==> config.mk <==
export PLATFORM = asap7
export DESIGN_NAME = pulse_stretcher
export DESIGN_NICKNAME = d
export VERILOG_FILES = /design/src/rtl/pulse_stretcher_pkg.sv /design/src/rtl/pulse_stretcher_tick_generator.sv /design/src/rtl/pulse_stretcher.sv
export SDC_FILE = /design/constraint.sdc
export NUM_CORES = 1
export LEC_CHECK = 0
export BUFFER_PORTS_ARGS = -buffer_cell BUFx2_ASAP7_75t_R
export CORE_UTILIZATION = 50
export CORNER = TC
export DETAILED_ROUTE_END_ITERATION = 10
export HOLD_SLACK_MARGIN = 6.0
export PLACE_DENSITY = 0.69
export SLEW_MARGIN = 20
export SYNTH_ARGS = -nofsm -noshare
export SYNTH_HDL_FRONTEND = slang
export SYNTH_SLANG_ARGS = --single-unit
==> constraint.sdc <==
# times in ps, capacitances in fF
create_clock -name i_clk -period 480 [get_ports i_clk]
set_clock_uncertainty 10 [all_clocks]
set_input_delay 96 -clock i_clk [delete_from_list [all_inputs] [get_ports i_clk]]
set_output_delay 96 -clock i_clk [all_outputs]
set_load 10 [all_outputs]
==> src/rtl/pulse_stretcher_pkg.sv <==
// Shared definitions for the pulse stretcher: per-channel FSM state encoding
// and small constant helpers used to size counters from parameters.
package pulse_stretcher_pkg;

    localparam logic [1:0] ST_IDLE = 2'd0;
    localparam logic [1:0] ST_ON   = 2'd1;
    localparam logic [1:0] ST_GAP  = 2'd2;

    function automatic int maxInt(input int a, input int b);
        return (a > b) ? a : b;
    endfunction

    // Width of a counter that counts 0..maxVal-1; never narrower than one bit
    // so a prescaler of 1 still has a legal (constant-zero) register.
    function automatic int counterWidth(input int maxVal);
        return (maxVal > 1) ? $clog2(maxVal) : 1;
    endfunction

endpackage

==> src/rtl/pulse_stretcher_tick_generator.sv <==
// Free-running prescaler: asserts o_tick for one cycle every TICK_CNT_MAX
// clock cycles. Shared by all stretcher channels and reusable by the debouncer.
module tick_generator
    import pulse_stretcher_pkg::*;
#(
    parameter int TICK_CNT_MAX = 62500
) (
    input  logic i_clk,
    input  logic i_rst,
    output logic o_tick
);

    localparam int TICK_W = counterWidth(TICK_CNT_MAX);
    localparam logic [TICK_W-1:0] TICK_LAST = TICK_W'(TICK_CNT_MAX - 1);

    logic [TICK_W-1:0] r_tickCnt;
    logic              w_atLast;

    assign w_atLast = (r_tickCnt == TICK_LAST);
    assign o_tick   = w_atLast;

    // Count 0..TICK_CNT_MAX-1 and wrap; reset restarts the phase at zero.
    always_ff @(posedge i_clk) begin
        if (i_rst) begin
            r_tickCnt <= '0;
        end else if (w_atLast) begin
            r_tickCnt <= '0;
        end else begin
            r_tickCnt <= r_tickCnt + TICK_W'(1);
        end
    end

endmodule

==> src/rtl/pulse_stretcher.sv <==
// Multi-channel pulse stretcher: turns short event strobes into long,
// human-visible pulses with a forced low gap and a one-deep pending latch.
// Every channel runs its own IDLE/ON/GAP machine off one shared tick.
module pulse_stretcher
    import pulse_stretcher_pkg::*;
#(
    parameter int WIDTH        = 1,
    parameter int TICK_CNT_MAX = 62500,
    parameter int ON_TICKS     = 200,
    parameter int GAP_TICKS    = 50,
    parameter int RETRIGGER    = 1
) (
    input  logic             i_clk,
    input  logic             i_rst,
    input  logic [WIDTH-1:0] i_pulse_in,
    output logic [WIDTH-1:0] o_stretched_out,
    output logic [WIDTH-1:0] o_busy
);

    localparam int ON_W = $clog2(maxInt(ON_TICKS, GAP_TICKS) + 1);
    localparam logic [ON_W-1:0] ON_LOAD  = ON_W'(ON_TICKS);
    localparam logic [ON_W-1:0] GAP_LOAD = ON_W'(GAP_TICKS);
    localparam logic [ON_W-1:0] CNT_ONE  = ON_W'(1);

    logic w_tick;

    tick_generator #(
        .TICK_CNT_MAX(TICK_CNT_MAX)
    ) u_tickGen (
        .i_clk (i_clk),
        .i_rst (i_rst),
        .o_tick(w_tick)
    );

    for (genvar g = 0; g < WIDTH; g++) begin : g_chan

        logic [1:0]      r_state;
        logic [1:0]      w_nextState;
        logic [ON_W-1:0] r_cnt;
        logic [ON_W-1:0] w_nextCnt;
        logic            r_pending;
        logic            w_nextPending;
        logic            r_stretched;
        logic            r_busy;

        // Next-state logic: ON/GAP count down on ticks; a retrigger pulse
        // beats a coinciding expiry, otherwise pulses latch into pending
        // and the first re-entry into ON consumes it.
        always_comb begin
            w_nextState   = r_state;
            w_nextCnt     = r_cnt;
            w_nextPending = r_pending;
            case (r_state)
                ST_IDLE: begin
                    if (i_pulse_in[g]) begin
                        w_nextState   = ST_ON;
                        w_nextCnt     = ON_LOAD;
                        w_nextPending = 1'b0;
                    end
                end
                ST_ON: begin
                    if ((RETRIGGER != 0) && i_pulse_in[g]) begin
                        w_nextCnt = ON_LOAD;
                    end else begin
                        if (i_pulse_in[g]) begin
                            w_nextPending = 1'b1;
                        end
                        if (w_tick) begin
                            if (r_cnt == CNT_ONE) begin
                                if (GAP_TICKS > 0) begin
                                    w_nextState = ST_GAP;
                                    w_nextCnt   = GAP_LOAD;
                                end else if (w_nextPending) begin
                                    w_nextState   = ST_ON;
                                    w_nextCnt     = ON_LOAD;
                                    w_nextPending = 1'b0;
                                end else begin
                                    w_nextState = ST_IDLE;
                                    w_nextCnt   = '0;
                                end
                            end else begin
                                w_nextCnt = r_cnt - CNT_ONE;
                            end
                        end
                    end
                end
                ST_GAP: begin
                    if (i_pulse_in[g]) begin
                        w_nextPending = 1'b1;
                    end
                    if (w_tick) begin
                        if (r_cnt == CNT_ONE) begin
                            if (w_nextPending) begin
                                w_nextState   = ST_ON;
                                w_nextCnt     = ON_LOAD;
                                w_nextPending = 1'b0;
                            end else begin
                                w_nextState = ST_IDLE;
                                w_nextCnt   = '0;
                            end
                        end else begin
                            w_nextCnt = r_cnt - CNT_ONE;
                        end
                    end
                end
                default: begin
                    w_nextState   = ST_IDLE;
                    w_nextCnt     = '0;
                    w_nextPending = 1'b0;
                end
            endcase
        end

        // State, counter and pending registers; outputs are decoded from the
        // next state so they are flops that always agree with r_state.
        always_ff @(posedge i_clk) begin
            if (i_rst) begin
                r_state     <= ST_IDLE;
                r_cnt       <= '0;
                r_pending   <= 1'b0;
                r_stretched <= 1'b0;
                r_busy      <= 1'b0;
            end else begin
                r_state     <= w_nextState;
                r_cnt       <= w_nextCnt;
                r_pending   <= w_nextPending;
                r_stretched <= (w_nextState == ST_ON);
                r_busy      <= (w_nextState != ST_IDLE);
            end
        end

        assign o_stretched_out[g] = r_stretched;
        assign o_busy[g]          = r_busy;

    end

endmodule
Word-level counts from Yosys, hierarchy flattened
Cells that the tools add are included.
- flip-flop bits (word level): 29
- latch bits: 0
- RAM bits: 0
- ROM bits: 0
- output and inout bits: 2
- logic and storage cells: 44
- memories kept: 0
- $add $sub $neg: 2
- $mul: 0
- divide/modulo/power cells: 0
- $lt $le $gt $ge: 0
- equal/unequal tests: 8
- shift-type cells: 0
- multiplexer cells: 22
- bitwise logic cells: 1
- reduce and logical (&&, ||, !) cells: 5
- operator list (operator ; number):
    two-way mux 8 bit ; 7
    case mux 8 bit (3 select lines) ; 1
    adder 16 x 1 -> 16 bit (second input constant) ; 1
    == test 16 bit (second input constant) ; 1
    two-way mux 2 bit ; 6
    == test 8 x 1 -> 1 bit (second input constant) ; 1
    subtractor 8 x 1 -> 8 bit (second input constant) ; 1
    two-way mux 1 bit ; 6
    case mux 2 bit (3 select lines) ; 1
    == test 2 x 1 -> 1 bit (second input constant) ; 2
    inequality test 3 x 2 -> 1 bit (second input constant) ; 1
    case mux 1 bit (3 select lines) ; 1
    AND reduction 3 bit ; 1
    == test 2 bit (second input constant) ; 1
    zero test 2 bit ; 1
    inequality test 2 x 1 -> 1 bit (second input constant) ; 1
    inequality test 2 bit (second input constant) ; 1
    AND reduction 2 bit ; 1
    nonzero test 2 bit ; 1
    OR reduction 2 bit ; 1
    NOT 1 bit ; 1

Depth between registers and ports, before layout
Gate-level depths: netlist (run 1).
- depth after elaboration: 7
- depth in mapped cells: 7

Cells and area by module
From an unflattened synthesis (run 1), not the netlist that was laid out.
- cell total of the unflattened synthesis: 185
- area total of the unflattened synthesis: 24.859 um^2
- by module, submodules not included (module ; instances ; cells each ; area an instance (um^2)):
    pulse_stretcher ; 1 ; 102 ; 13.793
    tick_generator ; 1 ; 83 ; 11.066

Worst setup path after synthesis (run 1)
OpenSTA, ideal clock, no wires.
- path type: register to register
- from: register u_tickGen.r_tickCnt[0]
- to: register u_tickGen.r_tickCnt[15]
- library setup time: 17.3 ps
- arrival time: 316.6 ps
- required time: 452.7 ps
- slack: 136.1 ps
- stages on the path, launching flop included: 7
- buffers on the path: 0
- clock period less this slack: 343.9 ps
- cells stage by stage: DFFHQNx1 > OR5x1 > OR5x1 > OR5x1 > OR3x1 > XNOR2x1 > AND2x2
- cells in the longest elaborated chain, start to end: 2
- ends and longest elaborated chain (element ; line ; source):
    start: declaration ; pulse_stretcher_tick_generator.sv:16 ; logic [TICK_W-1:0] r_tickCnt;
    start signal: assignment ; pulse_stretcher_tick_generator.sv:29 ; r_tickCnt <= r_tickCnt + TICK_W'(1);
    branches (longest 2 deep; another with adder 16 x 1 -> 16 bit) ; -- ;
Parallel ways; which one is timed is not known.
A chain may end at the register's enable or synchronous reset.

Worst setup path in the final report (run 1)
Same ends and word-level chain as after synthesis.

==> run metrics, run 1 <==
layout cell share with drive strength beyond 1 0.321; CTS tree done; Mapped Cells 165; WHS Endpoint g_chan[0].r_cnt[5]$_SDFFE_PP0P_; Clk pin slew, worst setup/hold paths 49 ps; combinational fraction of design power 0.164; Clock Latency Late Sink 53 ps; synth top area cells DFFHQNx1 (38%), OA21x2 (5.7%), AND3x1 (5.3%), NAND2x1 (4.9%), AND2x2 (4.5%); Int Pwr 0.0000888 W; RSZ-0062 raised after global routing false; Slowest-stage cell, CP DFFHQNx1; number of global-route vias before repair 1378; pins over their slew limit 0; crit path kind reg2reg; Leak 19.5 nW; number of setup buffers added after CTS 0; RR Endpoint u_tickGen.r_tickCnt[15]$_SDFF_PP0_; DP HPWL 244 um; pwr dens 5280 nW/um2; Synth top area share 0.379; Root Buffer BUFx2; n_diodes 0; Synth area leader DFFHQNx1; CTS max path bufs 2; worst hold start i_rst; Final Hold Vio Count 0; Layout fillers 223; worst r2r src u_tickGen.r_tickCnt[0]$_SDFF_PP0_; chip width 8.57 um; die height 8.57 um; Yosys cell types 26; Synthesized Nets 168; Post-synth ARST share 0; Post-route DRC 0; Vias/cell 6.43; TritonCTS Buffers 3; clock network power share 0.234; Worst Path Required 516 ps; Syn Area/Cell 0.131 um2; Reg power frac 0.602; fmax 2780 MHz; register area share after synthesis 0.379; gpl congestion 0.512; Post-Route WL 322 um; PortBufs 4; core area 42.3 um2; vias 1388; Routed wire per std cell 1.49 um; Multi-input gate area 12.4 um2; Final setup viols 0; WHS Path Cells 2; CTS Sinks 28; GRT Overall Usage 0.0571; post-layout minimum cycle time 359 ps; Critical Path, Cell by Cell OR5x1, OR5x1, OR5x1, OR3x1, XNOR2x1, AND2x2; worst r2r path cells 6; status completed; Crit path largest cell delay 73 ps; Slew @ Worst Pin 102 ps; I/O Pins 5; pin count of the biggest net entering global routing 17; Syn-to-layout area delta 7.50%; Routed Antenna Nets 0; Worst Setup End Kind flop; Most common cell on crit path OR5x1; Starting Density 0.509; 1st-pass router iterations 3; NumNets Final 172; Overflow after GRT 0; largest fanout on the critical path 5; most used flip-flop cell after synthesis DFFHQNx1; sw frac 0.274; post-CTS sizing 0; cell area after synthesis 21.6 um2; Slew HR 0.681; DIE AREA 73.4 um2; Seq cells post-synth 28; top cells by count, synth DFFHQNx1 (28), INVx1 (15), AND3x1 (13), NAND2x1 (12), OA21x2 (12); CP Data Arrival Time 396 ps; Fin Setup TNS 0 ps; hold buffer count at cts 0; worst vdd ir 0.00121 V; most frequent cell after synthesis DFFHQNx1; Post-Place Cells 212; Max Cap Viol 0; FF/Latch Area 8.16 um2; Non-Filler Instances 216; Synth warnings 1; reg-to-reg setup timing slack 121 ps; first-pass GRT wire length 563 um; share of the cycle needed by the critical path after routing 0.748; # H-tree levels 1; Core Rows 24; sw power 0.0000335 W; Min-Delay Path Class in2reg; Starting DRT DRC Count 6; CP startpoint kind flop
-- layout make-up --
cell class | instances | share of cell area
Clock buffer | 3 | 0.00943
Timing Repair Buffer | 4 | 0.0126
Clock inverter | 1 | 0.00314
Multi-Input combinational cell | 117 | 0.534
Inverter | 15 | 0.0283
Tap cell | 48 | 0.0604
Sequential cell | 28 | 0.352
-- routing by layer --
metal  global-route usage  vias up  share of wire  wire, um
M7                      0        -              0         0
M6                      0        0              0         0
M5                 0.0167        0          0.022         7
M4                 0.0132        8          0.034        11
M3                  0.122       31           0.52       169
M2                  0.122      767           0.42       134
M1                      -      582              -         -
-- critical path: cells and delay by family (launching register included) --
family,cells,cell delay [ps]
simple gates,5,255
xor+xnor,1,14
flops,1,73
-- how the worst max path moves through the flow --
stage                     slack, ps                                 end                               from  depth (start not counted)
final                           121  u_tickGen.r_tickCnt[15]$_SDFF_PP0_  u_tickGen.r_tickCnt[0]$_SDFF_PP0_                          6
after floorplan                 136  u_tickGen.r_tickCnt[15]$_SDFF_PP0_  u_tickGen.r_tickCnt[0]$_SDFF_PP0_                          6
after detailed placement        122  u_tickGen.r_tickCnt[15]$_SDFF_PP0_  u_tickGen.r_tickCnt[0]$_SDFF_PP0_                          6
after global placement          126  u_tickGen.r_tickCnt[15]$_SDFF_PP0_  u_tickGen.r_tickCnt[0]$_SDFF_PP0_                          6
after global routing            113  u_tickGen.r_tickCnt[15]$_SDFF_PP0_  u_tickGen.r_tickCnt[0]$_SDFF_PP0_                          6
after CTS                       122  u_tickGen.r_tickCnt[15]$_SDFF_PP0_  u_tickGen.r_tickCnt[0]$_SDFF_PP0_                          6
-- cell usage in the layout, fill, tap and decap left out --
| cell type | netlist | layout |
|---|---|---|
| XOR2x2 | 2 | 2 |
| DFFHQNx1 | 28 | 28 |
| OA22x2 | 2 | 2 |
| OA211x2 | 5 | 5 |
| NAND2x1 | 12 | 12 |
| AND3x1 | 13 | 13 |
| OA21x2 | 12 | 12 |
| AND2x2 | 11 | 11 |
| AOI221x1 | 1 | 1 |
| AO31x2 | 1 | 1 |
| AOI21x1 | 1 | 1 |
| BUFx2 | 5 | 7 |
| AO221x1 | 1 | 1 |
| AND5x1 | 2 | 2 |
| OR3x1 | 8 | 8 |
| OR5x1 | 3 | 3 |
| OR2x2 | 6 | 6 |
| INVx3 | 0 | 1 |
| OAI21x1 | 5 | 5 |
| INVx1 | 15 | 15 |
| XNOR2x2 | 6 | 6 |
| NOR3x1 | 2 | 2 |
| AO21x1 | 8 | 8 |
| AND4x1 | 8 | 8 |
| OA31x2 | 1 | 1 |
| XNOR2x1 | 1 | 1 |
| NOR2x1 | 6 | 6 |
-- power groups by stage --
stage / logic [W] / clock network, W / registers (W)
6_report: 0.0000200 / 0.0000287 / 0.0000736
5_1_grt: 0.0000209 / 0.0000311 / 0.0000739
4_1_cts: 0.0000201 / 0.0000295 / 0.0000736
3_5_place_dp: 0.0000200 / 0 / 0.0000768
3_3_place_gp: 0.0000198 / 0 / 0.0000767
2_1_floorplan: 0.0000186 / 0 / 0.0000759
-- kinds of logic after synthesis --
family,share of synthesized area
flops,0.379
buf+inv,0.0473
compound gates,0.199
xor+xnor,0.0676
simple gates,0.307
-- sequential cells by signal (all words and copies together), names as in the netlist --
signal               cells
g_chan.r_cnt             8
o_busy                   1
g_chan.r_state           2
g_chan.r_pending         1
u_tickGen.r_tickCnt     16
-- stage by stage --
stage          hold WS (ps)  setup WS (ps)   util  area [um2]  total power, W
2_1_floorplan          56.0            136      -        21.6       0.0000946
3_5_place_dp           59.6            122  0.541        22.9       0.0000968
6_report               43.4            121  0.548        23.2        0.000122
3_3_place_gp           58.5            126  0.541        22.9       0.0000965
5_1_grt                41.9            113  0.548        23.2        0.000126
4_1_cts                42.8            122  0.548        23.2        0.000123
Power figures use the tool's default switching activity.
==> run 2, diff against run 1 <==
==> constraint.sdc (replaced) <==
# times in ps, capacitances in fF
create_clock -name i_clk -period 360 [get_ports i_clk]
set_clock_uncertainty 10 [all_clocks]
set_input_delay 72 -clock i_clk [delete_from_list [all_inputs] [get_ports i_clk]]
set_output_delay 72 -clock i_clk [all_outputs]
set_load 10 [all_outputs]
==> run 2 against run 1 <==
First-iteration DRC count grew to 6.2 times the previous value; critical path depth unchanged; flip-flop and latch count did not move; worst hold slack worse by 24 ps; die area stayed put; cell count rose by 2.3%; cell area up 1.9%; register-to-register slack lost 92 ps; wire length up 4.3%; combinational power rose by 36%; via count grew 1.9%; largest cell class unchanged; highest routed layer unchanged.
==> run metrics, run 2 (synthesized netlist as in run 1, its figures left out) <==
status completed; Slew @ Worst Pin 102 ps (-0.0504 ps); WHS Path Cells 2 (unchanged); DIE AREA 73.4 um2 (unchanged); Clk pin slew, worst setup/hold paths 49 ps (about the same); RR Endpoint u_tickGen.r_tickCnt[15]$_SDFF_PP0_; M3 GRT Util 0.131 (+0.00886); core area 42.3 um2 (unchanged); Routed wire per std cell 1.52 um (+2.0%); CTS tree done; largest fanout on the critical path 4 (-1); biggest regs u_tickGen.r_tickCnt: 16 flops, g_chan.r_cnt: 8 flops, g_chan.r_state: 2 flops; CTS max path bufs 2 (unchanged); worst hold start i_rst; WHS Endpoint g_chan[0].r_cnt[5]$_SDFFE_PP0P_; number of global-route vias before repair 1377 (-0.073%); CTS Sinks 28 (unchanged); GR Util M2 0.117 (-0.00548); worst r2r path cells 6 (unchanged); Slew HR 0.681 (about the same); Worst Path Required 397 ps (-119 ps); fin area 23.6 um2 (+1.9%); reg-to-reg setup timing slack 29 ps (-92 ps); Routed Antenna Nets 0 (unchanged); Routed M4 length 14 um (+27%); layout cell share with drive strength beyond 1 0.341 (+0.0196); NumNets Final 177 (+2.9%); chip width 8.57 um (unchanged); Syn-to-layout area delta 9.53%; I/O Pins 5 (unchanged); pwr dens 6940 nW/um2 (+32%); post-layout minimum cycle time 331 ps (-28.0 ps); worst r2r src u_tickGen.r_tickCnt[3]$_SDFF_PP0_; Routed M3 length 177 um (+4.7%); most frequent cells in the layout DFFHQNx1 (28), INVx1 (15), AND3x1 (13); Non-Filler Instances 221 (+2.3%); first-pass GRT wire length 575 um (+2.1%); post-CTS sizing 0 (unchanged); Leak 20.4 nW (+4.8%); crit path kind reg2reg; pins over their slew limit 0 (unchanged); Area after DPL 23.3 um2 (+1.9%); Overflow after GRT 0 (unchanged); RSZ-0062 raised after global routing false; most common cell after layout, fill and taps aside DFFHQNx1; CP startpoint kind flop; # H-tree levels 1 (unchanged); Core Rows 24 (unchanged); global routing usage on M4 0.0132 (unchanged); Final setup viols 0 (unchanged); Post-route DRC 0 (unchanged); max reg flops 16 (unchanged); Starting Density 0.509 (unchanged); wl on M2 136 um (+1.5%); Max Cap Viol 0 (unchanged); vias 1415 (+1.9%); gpl congestion 0.498 (-2.7%); Fin Setup TNS 0 ps (unchanged); die height 8.57 um (unchanged); 1st-pass router iterations 2 (-1); fmax 3020 MHz (+8.5%); hold buffer count at cts 0 (unchanged); Post-Place Cells 217 (+2.4%); share of the cycle needed by the critical path after routing 0.920 (+0.172); Root Buffer BUFx2; pin count of the biggest net entering global routing 17 (unchanged); Starting DRT DRC Count 37 (+31); busiest grt layer M3; Final Hold Vio Count 0 (unchanged); number of setup buffers added after CTS 0 (unchanged); worst vdd ir 0.00133 V (+9.8%); Clock Latency Late Sink 53 ps (about the same); CP Data Arrival Time 369 ps (-27 ps); Post-Route WL 336 um (+4.3%); TritonCTS Buffers 3 (unchanged); Largest Register u_tickGen.r_tickCnt; PortBufs 4 (unchanged); n_diodes 0 (unchanged); Worst Setup End Kind flop; GRT Overall Usage 0.0587 (+0.00164); DP HPWL 253 um (+3.8%); Min-Delay Path Class in2reg; Vias/cell 6.40 (-0.36%)
run 2: cell count changes in the layout (fill, tap and decap cells not counted):
cell / previous run / this run
BUFx3: 0 / 5
run 2: report_power, final:
group	switching, W	internal [W]
Combinational	0.0000128	0.0000144
Sequential	0.00000358	0.0000945
Clock	0.0000288	0.00000994
run 2: layout make-up:
type / instances / area [um2]
inverter: 15 / 0.656
tap: 48 / 1.40
clock inverter: 1 / 0.0729
fill: 221 / 18.7
clock buffer: 3 / 0.219
timing repair buffer: 9 / 0.729
multi-input combinational: 117 / 12.4
sequential: 28 / 8.16
run 2: metal layers:
metal,up-vias,share of wire
M5,0,0.024
M1,593,-
M2,779,0.40
M6,0,0
M3,34,0.53
M4,9,0.042
M7,-,0
run 2: critical path, cell delays in order (launching register included):
cell	delay (ps)
DFFHQNx1	73
OR5x1	54
OR5x1	52
OR5x1	62
OR3x1	38
XNOR2x1	14
AND2x2	21
run 2: worst max-delay path by stage:
stage	from	end	depth (start not counted)
after detailed placement	u_tickGen.r_tickCnt[3]$_SDFF_PP0_	u_tickGen.r_tickCnt[15]$_SDFF_PP0_	6
final	u_tickGen.r_tickCnt[3]$_SDFF_PP0_	u_tickGen.r_tickCnt[15]$_SDFF_PP0_	6
after floorplan	u_tickGen.r_tickCnt[0]$_SDFF_PP0_	u_tickGen.r_tickCnt[15]$_SDFF_PP0_	6
after global routing	u_tickGen.r_tickCnt[3]$_SDFF_PP0_	u_tickGen.r_tickCnt[15]$_SDFF_PP0_	6
after global placement	u_tickGen.r_tickCnt[3]$_SDFF_PP0_	u_tickGen.r_tickCnt[15]$_SDFF_PP0_	6
after CTS	u_tickGen.r_tickCnt[3]$_SDFF_PP0_	u_tickGen.r_tickCnt[15]$_SDFF_PP0_	6
run 2: per-stage QoR:
stage | power (W) | util | setup WS [ps] | hold WS [ps]
2_1_floorplan | 0.000126 | - | 16.1 | 56.0
3_3_place_gp | 0.000129 | 0.551 | 36.4 | 58.2
3_5_place_dp | 0.000129 | 0.551 | 29.7 | 58.4
4_1_cts | 0.000165 | 0.558 | 29.3 | 17.5
5_1_grt | 0.000169 | 0.558 | 18.4 | 15.6
6_report | 0.000164 | 0.558 | 28.7 | 19.0
==> run 3, diff against run 2 <==
--- a/config.mk
+++ b/config.mk
@@ -10,8 +10,10 @@
 export CORNER = TC
 export DETAILED_ROUTE_END_ITERATION = 10
 export HOLD_SLACK_MARGIN = 6.0
-export PLACE_DENSITY = 0.69
+export PLACE_DENSITY = 0.68
 export SLEW_MARGIN = 20
 export SYNTH_ARGS = -nofsm -noshare
 export SYNTH_HDL_FRONTEND = slang
+export SYNTH_HIERARCHICAL = 1
+export SYNTH_MINIMUM_KEEP_SIZE = 0
 export SYNTH_SLANG_ARGS = --single-unit
==> run 3 against run 2 <==
Via count grew 18%; flip-flop and latch count unchanged; fmax fell by 4.8%; die area grew 12%; cell area increased by 11%; clock power grew 6.4%; wire length rose by 17%; sequential share of layout area down 3.4 points; register-to-register slack got worse by 17 ps; largest power group unchanged.
==> run metrics, run 3 <==
Largest Register u_tickGen/r_tickCnt; Mapped Cells 185 (+12%); core area 47.4 um2 (+12%); pins over their slew limit 0 (unchanged); wl on M2 168 um (+24%); hold buffer count at cts 0 (unchanged); biggest regs u_tickGen/r_tickCnt: 16 flops, g_chan.r_cnt: 8 flops; most common cell after layout, fill and taps aside DFFHQNx1; Routed M4 length 29 um (+110%); Yosys cell types 42 (+62%); M3 GRT Util 0.120 (-0.0104); 1st-pass router iterations 2 (unchanged); worst r2r path cells 9 (+3); pwr dens 6380 nW/um2 (-8.2%); Slew @ Worst Pin 121 ps (+18.9 ps); DIE AREA 81.9 um2 (+12%); layout cell share with drive strength beyond 1 0.366 (+0.0255); CTS tree done; DP HPWL 289 um (+14%); Routed Antenna Nets 0 (unchanged); post-layout minimum cycle time 348 ps (+16.8 ps); Overflow after GRT 0 (unchanged); most frequent cells in the layout DFFHQNx1 (28), NAND2x1 (15), AND3x1 (15); Post-route DRC 0 (unchanged); first-pass GRT wire length 660 um (+15%); CP Data Arrival Time 374 ps (+6 ps); Clock Latency Late Sink 53 ps (about the same); synth top area cells DFFHQNx1 (33%), AND3x1 (5.3%), NAND2x1 (5.3%), OA211x2 (3.8%), AND2x2 (3.5%); worst vdd ir 0.00176 V (+32%); register area share after synthesis 0.328 (-0.0502); Post-synth ARST share 0 (unchanged); PortBufs 4 (unchanged); Vias/cell 6.93 (+8.2%); Synth top area share 0.328 (-0.0502); gpl congestion 0.507 (+1.8%); number of setup buffers added after CTS 0 (unchanged); pin count of the biggest net entering global routing 17 (unchanged); largest fanout on the critical path 4 (unchanged); Max Cap Viol 0 (unchanged); TritonCTS Buffers 3 (unchanged); Core Rows 25 (+4.2%); max reg flops 16 (unchanged); die height 9.05 um (+5.6%); Routed wire per std cell 1.63 um (+7.3%); GR Util M2 0.155 (+0.0387); fin area 26.2 um2 (+11%); CTS Sinks 28 (unchanged); n_diodes 0 (unchanged); fmax 2870 MHz (-4.8%); Synth area leader DFFHQNx1; status completed; Leak 23.3 nW (+14%); # H-tree levels 1 (unchanged); final hold slack 30.0 ps (+11.0 ps); Starting DRT DRC Count 29 (-22%); Syn Area/Cell 0.134 um2 (+2.8%); NumNets Final 195 (+10%); WHS Path Cells 2 (unchanged); Clk pin slew, worst setup/hold paths 48 ps (about the same); CTS max path bufs 2 (unchanged); CP startpoint kind flop; vias 1670 (+18%); share of the cycle needed by the critical path after routing 0.967 (+0.0467); I/O Pins 5 (unchanged); chip width 9.05 um (+5.6%); Slew HR 0.622 (-0.0592); worst hold start i_rst; cell area after synthesis 24.9 um2 (+15%); busiest grt layer M2; most used flip-flop cell after synthesis DFFHQNx1; RSZ-0062 raised after global routing false; number of global-route vias before repair 1473 (+7.0%); Post-Route WL 393 um (+17%); Min-Delay Path Class in2reg; Synth warnings 33 (+32); Synthesized Nets 188 (+12%); Root Buffer BUFx2; Worst Path Required 386 ps (-11 ps); GRT Overall Usage 0.0629 (+0.00422); post-CTS sizing 0 (unchanged); Routed M3 length 192 um (+8.5%); top cells by count, synth DFFHQNx1 (28), AND3x1 (15), NAND2x1 (15), INVx1 (14), AND2x2 (10); Starting Density 0.525 (+0.0153); Final setup viols 0 (unchanged); Area after DPL 25.9 um2 (+11%); Seq cells post-synth 28 (unchanged); most frequent cell after synthesis DFFHQNx1; Total Power 0.000167 W (+2.0%); worst r2r src u_tickGen/r_tickCnt[13]$_SDFF_PP0_; global routing usage on M4 0.0186 (+0.00545); crit path kind reg2reg; Final Hold Vio Count 0 (unchanged); Syn-to-layout area delta 5.51%; crit path from u_tickGen/r_tickCnt[13]$_SDFF_PP0_; Worst Setup End Kind flop
==> run 3: report_power, final <==
group	switching [W]	internal (W)	total, W
registers	0.00000442	0.0000950	0.0000994
logic	0.0000130	0.0000135	0.0000265
clock network	0.0000276	0.0000137	0.0000413
==> run 3: cell families (layout without fill, tap and decap cells) <==
group,Yosys count,count (layout),synth area share
and+or+nand+nor,80,80,0.309
AOI/OAI and AO/OA,45,45,0.218
DFF,28,28,0.328
buffers and inverters,27,33,0.113
xor gates and xnor gates,5,5,0.0328
==> run 3: layout make-up <==
type	instances	area, um2
fill	225	21.2
timing repair buffer	13	1.08
multi-input combinational	130	14.1
tap	50	1.46
inverter	16	1.12
clock buffer	4	0.335
sequential	28	8.16
==> run 3: routing by layer <==
metal	vias to the layer above	part of all wire
M1	670	-
M2	916	0.43
M3	80	0.49
M4	4	0.074
M5	0	0.010
M6	0	0
M7	-	0
==> run 3: stage by stage <==
stage	cells	utilization	setup WS, ps	setup TNS (ps)
floorplan	185	-	-2.83	-8.74
global placement	237	0.546	29.2	0
detailed placement	237	0.546	24.5	0
CTS	241	0.554	13.8	0
global route	241	0.554	4.30	0
finish	241	0.554	11.9	0
==> run 3: path summary, 6_finish.rpt <==
kind,endpoint,slack (ps)
setup reg to reg,g_chan[0].r_cnt[5]$_SDFFE_PP0P_,12
hold reg to reg,u_tickGen/r_tickCnt[7]$_SDFF_PP0_,61
setup / recovery,g_chan[0].r_cnt[5]$_SDFFE_PP0P_,12
hold / removal,g_chan[0].r_cnt[4]$_SDFFE_PP0P_,30
==> run 3: critical path, cell delays in order, from the launching register on <==
cell	delay (ps)
DFFHQNx1	63
OR3x1	42
INVx1	13
AND5x1	42
AND5x2	38
INVx2	11
OR4x1	39
AO22x1	33
OA21x2	25
AOI211x1	13
